==> src/rtl/sample_record_writer.sv <==
// Sampling-record writer: turns changes on the sampling-action bus into tagged records
// and queues them in a small FIFO that drains over a valid/ready handshake.
module sample_record_writer #(
   parameter int DATA_W     = 64,
   parameter int NUM_CH     = 2,
   parameter int FIFO_DEPTH = 8,
   parameter int TEST_LO    = 3,
   parameter int TEST_HI    = 180
) (
   input  logic                            clk,
   input  logic                            reset,
   input  logic                            enable,
   input  logic                            test_mode,
   input  logic [NUM_CH-1:0]               sampling_actions,
   input  logic [DATA_W-1:0]               calc_values,
   output logic                            wr_valid,
   input  logic                            wr_ready,
   output logic [DATA_W-1:0]               wr_data,
   output logic [NUM_CH-1:0]               wr_tag,
   output logic [$clog2(FIFO_DEPTH):0]     fifo_level,
   output logic [15:0]                     overflow_cnt
);

   localparam int HALF_W = DATA_W / 2;
   localparam int PTR_W  = $clog2(FIFO_DEPTH);
   localparam int LVL_W  = PTR_W + 1;
   localparam int REC_W  = NUM_CH + DATA_W;

   logic [NUM_CH-1:0] last_actions_reg;
   logic [HALF_W-1:0] cnt_up_reg;
   logic [HALF_W-1:0] cnt_dn_reg;
   logic [HALF_W-1:0] cnt_up_next;
   logic [HALF_W-1:0] cnt_dn_next;
   logic [PTR_W-1:0]  wr_ptr_reg;
   logic [PTR_W-1:0]  rd_ptr_reg;
   logic [LVL_W-1:0]  level_reg;
   logic [15:0]       overflow_reg;
   logic [REC_W-1:0]  mem [FIFO_DEPTH];
   logic [REC_W-1:0]  head_rec;

   logic              action_change;
   logic              event_hit;
   logic              one_hot;
   logic              fifo_full;
   logic              push;
   logic              pop;
   logic              drop;
   logic [DATA_W-1:0] payload;

   always_comb begin
      action_change = enable && (sampling_actions != last_actions_reg);
      event_hit     = action_change && (sampling_actions != '0);
      one_hot       = (sampling_actions != '0) &&
                      ((sampling_actions & (sampling_actions - NUM_CH'(1))) == '0);

      cnt_up_next = cnt_up_reg;
      cnt_dn_next = cnt_dn_reg;
      if (event_hit && one_hot) begin
         if (cnt_up_reg == HALF_W'(TEST_HI)) begin
            cnt_up_next = HALF_W'(TEST_LO);
            cnt_dn_next = HALF_W'(TEST_HI);
         end else begin
            cnt_up_next = cnt_up_reg + HALF_W'(1);
            cnt_dn_next = cnt_dn_reg - HALF_W'(1);
         end
      end

      // The record carries the post-update counter values of its own event.
      payload   = test_mode ? {cnt_dn_next, cnt_up_next} : calc_values;
      fifo_full = (level_reg == LVL_W'(FIFO_DEPTH));
      pop       = wr_valid && wr_ready;
      push      = event_hit && (!fifo_full || pop);
      drop      = event_hit && fifo_full && !pop;
   end

   always_ff @(posedge clk or posedge reset) begin
      if (reset) begin
         last_actions_reg <= '1;
         cnt_up_reg       <= HALF_W'(TEST_LO);
         cnt_dn_reg       <= HALF_W'(TEST_HI);
         wr_ptr_reg       <= '0;
         rd_ptr_reg       <= '0;
         level_reg        <= '0;
         overflow_reg     <= '0;
      end else begin
         if (!enable) begin
            last_actions_reg <= '1;
         end else if (action_change) begin
            last_actions_reg <= sampling_actions;
         end
         cnt_up_reg <= cnt_up_next;
         cnt_dn_reg <= cnt_dn_next;
         if (push) begin
            wr_ptr_reg <= wr_ptr_reg + PTR_W'(1);
         end
         if (pop) begin
            rd_ptr_reg <= rd_ptr_reg + PTR_W'(1);
         end
         case ({push, pop})
            2'b10:   level_reg <= level_reg + LVL_W'(1);
            2'b01:   level_reg <= level_reg - LVL_W'(1);
            default: level_reg <= level_reg;
         endcase
         if (drop && (overflow_reg != 16'hFFFF)) begin
            overflow_reg <= overflow_reg + 16'd1;
         end
      end
   end

   // Storage needs no reset: level_reg alone decides which entries are live.
   always_ff @(posedge clk) begin
      if (push) begin
         mem[wr_ptr_reg] <= {sampling_actions, payload};
      end
   end

   assign head_rec     = mem[rd_ptr_reg];
   assign wr_valid     = (level_reg != '0);
   assign wr_data      = wr_valid ? head_rec[DATA_W-1:0] : '0;
   assign wr_tag       = wr_valid ? head_rec[REC_W-1:DATA_W] : '0;
   assign fifo_level   = level_reg;
   assign overflow_cnt = overflow_reg;

endmodule

==> config.mk <==
export PLATFORM = asap7
export DESIGN_NAME = sample_record_writer
export DESIGN_NICKNAME = d
export VERILOG_FILES = /design/src/rtl/sample_record_writer.sv
export SDC_FILE = /design/constraint.sdc
export NUM_CORES = 1
export LEC_CHECK = 0
export BUFFER_PORTS_ARGS = -buffer_cell BUFx2_ASAP7_75t_R
export CORE_MARGIN = 1
export CORE_UTILIZATION = 55
export CORNER = TC
export CTS_CLUSTER_DIAMETER = 50
export DETAILED_ROUTE_END_ITERATION = 8
export PLACE_DENSITY = 0.72
export SYNTH_ARGS = -nofsm -noshare
export SYNTH_HDL_FRONTEND = slang
export SYNTH_SLANG_ARGS = --single-unit
==> constraint.sdc <==
# times in ps, capacitances in fF
create_clock -name clk -period 860 [get_ports clk]
set_input_delay 172 -clock clk [delete_from_list [all_inputs] [get_ports clk]]
set_output_delay 172 -clock clk [all_outputs]
set_load 5 [all_outputs]
==> impl_metrics.ini <==
[outcome]
outcome = complete, but fails checks
failed_checks = max-slew violations

[sta]
fin_crit_sh_pct = 86.1
slew_violations = 34
setup_slack_ps = 120
tns_ps = 0
rsz0062_at_grt = no
hold_viol = 0
slew_headroom_pct = -3.66
hold_slack_ps = 52.7
setup_viol = 0
clock_skew_ps = 10.5
min_period_ps = 740
fmax_ghz = 1.35
worstMarginPinSlew_ps = 332

[floorplan]
die_area_um2 = 934
die_h_um = 30.6
coreArea_um2 = 808
start_util_pct = 55.5
die_w_um = 30.6
rows = 105
ios = 158

[final_layout]
largest_register_ffs = 528
final_common_cell = DFFHQNx1
regArea_um2 = 189
drive_above_1_share_pct = 37.7
diodes = 0
final_cell_mix = 528 x DFFHQNx1, 439 x NAND2x1, 436 x OA21x2
fillers = 4082
final_nets = 3611
stdcell_area_um2 = 471
syn_to_final_growth_pct = 4.89
multiInputGateArea_um2 = 226

[logic_synthesis]
synth_seq_cells = 620
synth.distinct_cells = 42
yosysWarnings = 1
synth-seq-area-share_pct = 42.1
syn-cell-area_um2 = 449
syn_area_per_cell_um2 = 0.129
synthFlopType = DFFHQNx1
async_flop_share_pct = 14.8
syn-instance-count = 3483

[drt]
viasPerCell = 8.17
drc = 0
vias = 31300
drt-m2-wl_um = 3940
detail-route-antenna-nets = 0
drt_iter0_drc = 699
m4_wirelength_um = 1260
firstDrtPassIters = 4
wl_um = 10200
routed-wl-m3_um = 4800
avgRoutedWirePerCell_um = 2.65

[cts]
postCtsHoldBufs = 0
cts_tree = done
htree_num_levels = 2
clock_path_buffers = 3
cts-root-buf = BUFx8
cts_resized = 0
clk_pin_slew_worst_paths_ps = 17
cts_setup_buffers = 0
clk_latency_ps = 95
cts_buffers = 35
cts.sinks = 620

[place]
post-dp-hpwl_um = 6210
place_area_um2 = 456
dp_slack_ps = 234
io_buffers = 157
gp_congestion = 0.565

[global_routing]
grt_max_degree = 164
grt_pass1_vias = 27900
grt.total_usage_pct = 12.7
grt_pass1_wl_um = 15300
grt-ovfl-total = 0

[critical_path]
required_ps = 688
crit_fanout = 127
r2r-start = fifo_level[0]$_DFFE_PP0P_
start_kind = register
reg2reg_slack_ps = 332
ff2ff_path_depth = 8
cp.arrival_ps = 568
crit_type = reg -> out
end_kind = primary output
r2r_end = mem[0][4]$_DFFE_PP_

[worst_hold_path]
hp-class = reg -> reg
min_from = mem[5][23]$_DFFE_PP_
holdPathStages = 1
hold_end = mem[5][23]$_DFFE_PP_

[power]
pwr_density_cell_nw_per_um2 = 10300
p_leak_nw = 376
ir_drop_mv = 4.39

[job]
maxCapViolCount = 0
## cell type report
| class | instances | share of cell area (%) |
|---|---|---|
| inverter | 320 | 3.00 |
| sequential | 620 | 40.1 |
| tap | 263 | 1.63 |
| tie | 92 | 0.855 |
| timing repair buffer | 191 | 3.24 |
| clock inverter | 9 | 0.198 |
| multi-input combinational | 2279 | 48.1 |
| clock buffer | 51 | 2.84 |
## cells in the mapped netlist (5+ instances only)
cell         instances  area share, %
AO31x2              13           0.68
AND5x1               8           0.21
OA211x2            272            7.1
DFFHQNx1           528             34
INVx1              319            3.1
OR2x2              165            3.2
AO22x1              10           0.29
AND4x1              28           0.64
AOI22x1             24           0.78
DFFASRHQNx1         92            7.8
XNOR2x2             39            1.4
OA21x2             436            9.9
BUFx2              256            4.2
AND3x1              57            1.1
OAI21x1              9           0.23
AOI21x1             13           0.34
XOR2x2              16           0.57
OR4x1               34           0.77
AND2x2             129            2.5
AO221x1             11           0.36
NAND2x1            439            8.6
NAND2x2              5           0.16
AO21x1             296            5.8
OR5x1                6           0.16
OR3x1               98            1.9
BUFx3                6           0.12
XNOR2x1              8           0.31
NOR2x1             144            2.8
## layer usage
metal / GRT usage, % / part of all wire (%)
M2: 32.1 / 39
M3: 25.5 / 47
M4: 2.94 / 12
M5: 1.51 / 1.5
M6: 0 / 0
M7: 0 / 0
## power breakdown
group | switching [W] | internal (W) | total [W]
combinational | 0.00115 | 0.00126 | 0.00241
sequential | 0.000247 | 0.00155 | 0.00180
clock | 0.000301 | 0.000329 | 0.000630
total | 0.00170 | 0.00314 | 0.00483
## metrics by stage
stage                     utilization, %  power [W]  std cells
after floorplan                        -    0.00389       3574
after detailed placement            56.4    0.00422       3765
after global placement              56.4    0.00419       3765
after CTS                           58.2    0.00483       3825
final                               58.2    0.00483       3825
after global routing                58.2    0.00498       3825
## worst max-delay path, cell delays in order (launching register included)
cell	delay, ps
DFFASRHQNx1	59
BUFx10	47
BUFx3	109
NAND2x1	18
OA211x2	42
OR3x1	32
OA211x2	37
BUFx2	30
## how the worst max path moves through the flow
stage	from	depth (start not counted)	to
after global routing	rd_ptr_reg[0]$_DFFE_PP0P_	7	wr_data[62]
final	rd_ptr_reg[0]$_DFFE_PP0P_	7	wr_data[62]
after detailed placement	rd_ptr_reg[0]$_DFFE_PP0P_	6	wr_tag[1]
after CTS	rd_ptr_reg[0]$_DFFE_PP0P_	6	wr_tag[1]
after floorplan	reset	1	cnt_dn_reg[2]$_DFF_PP1_
after global placement	rd_ptr_reg[0]$_DFFE_PP0P_	6	wr_tag[1]
## cell families (layout without fill, tap and decap cells)
family	Yosys count	count (layout)	synth area share (%)
adder cells (fa/ha/maj)	1	1	0.0455
AO/OA/AOI/OAI	1092	1092	25.8
AND/OR/NAND/NOR	1123	1123	22.4
other	1	92	0.00975
flip-flops	620	620	42.1
XOR/XNOR	63	63	2.28
buffers and inverters	583	571	7.43
(Power assumes the default switching activity.)
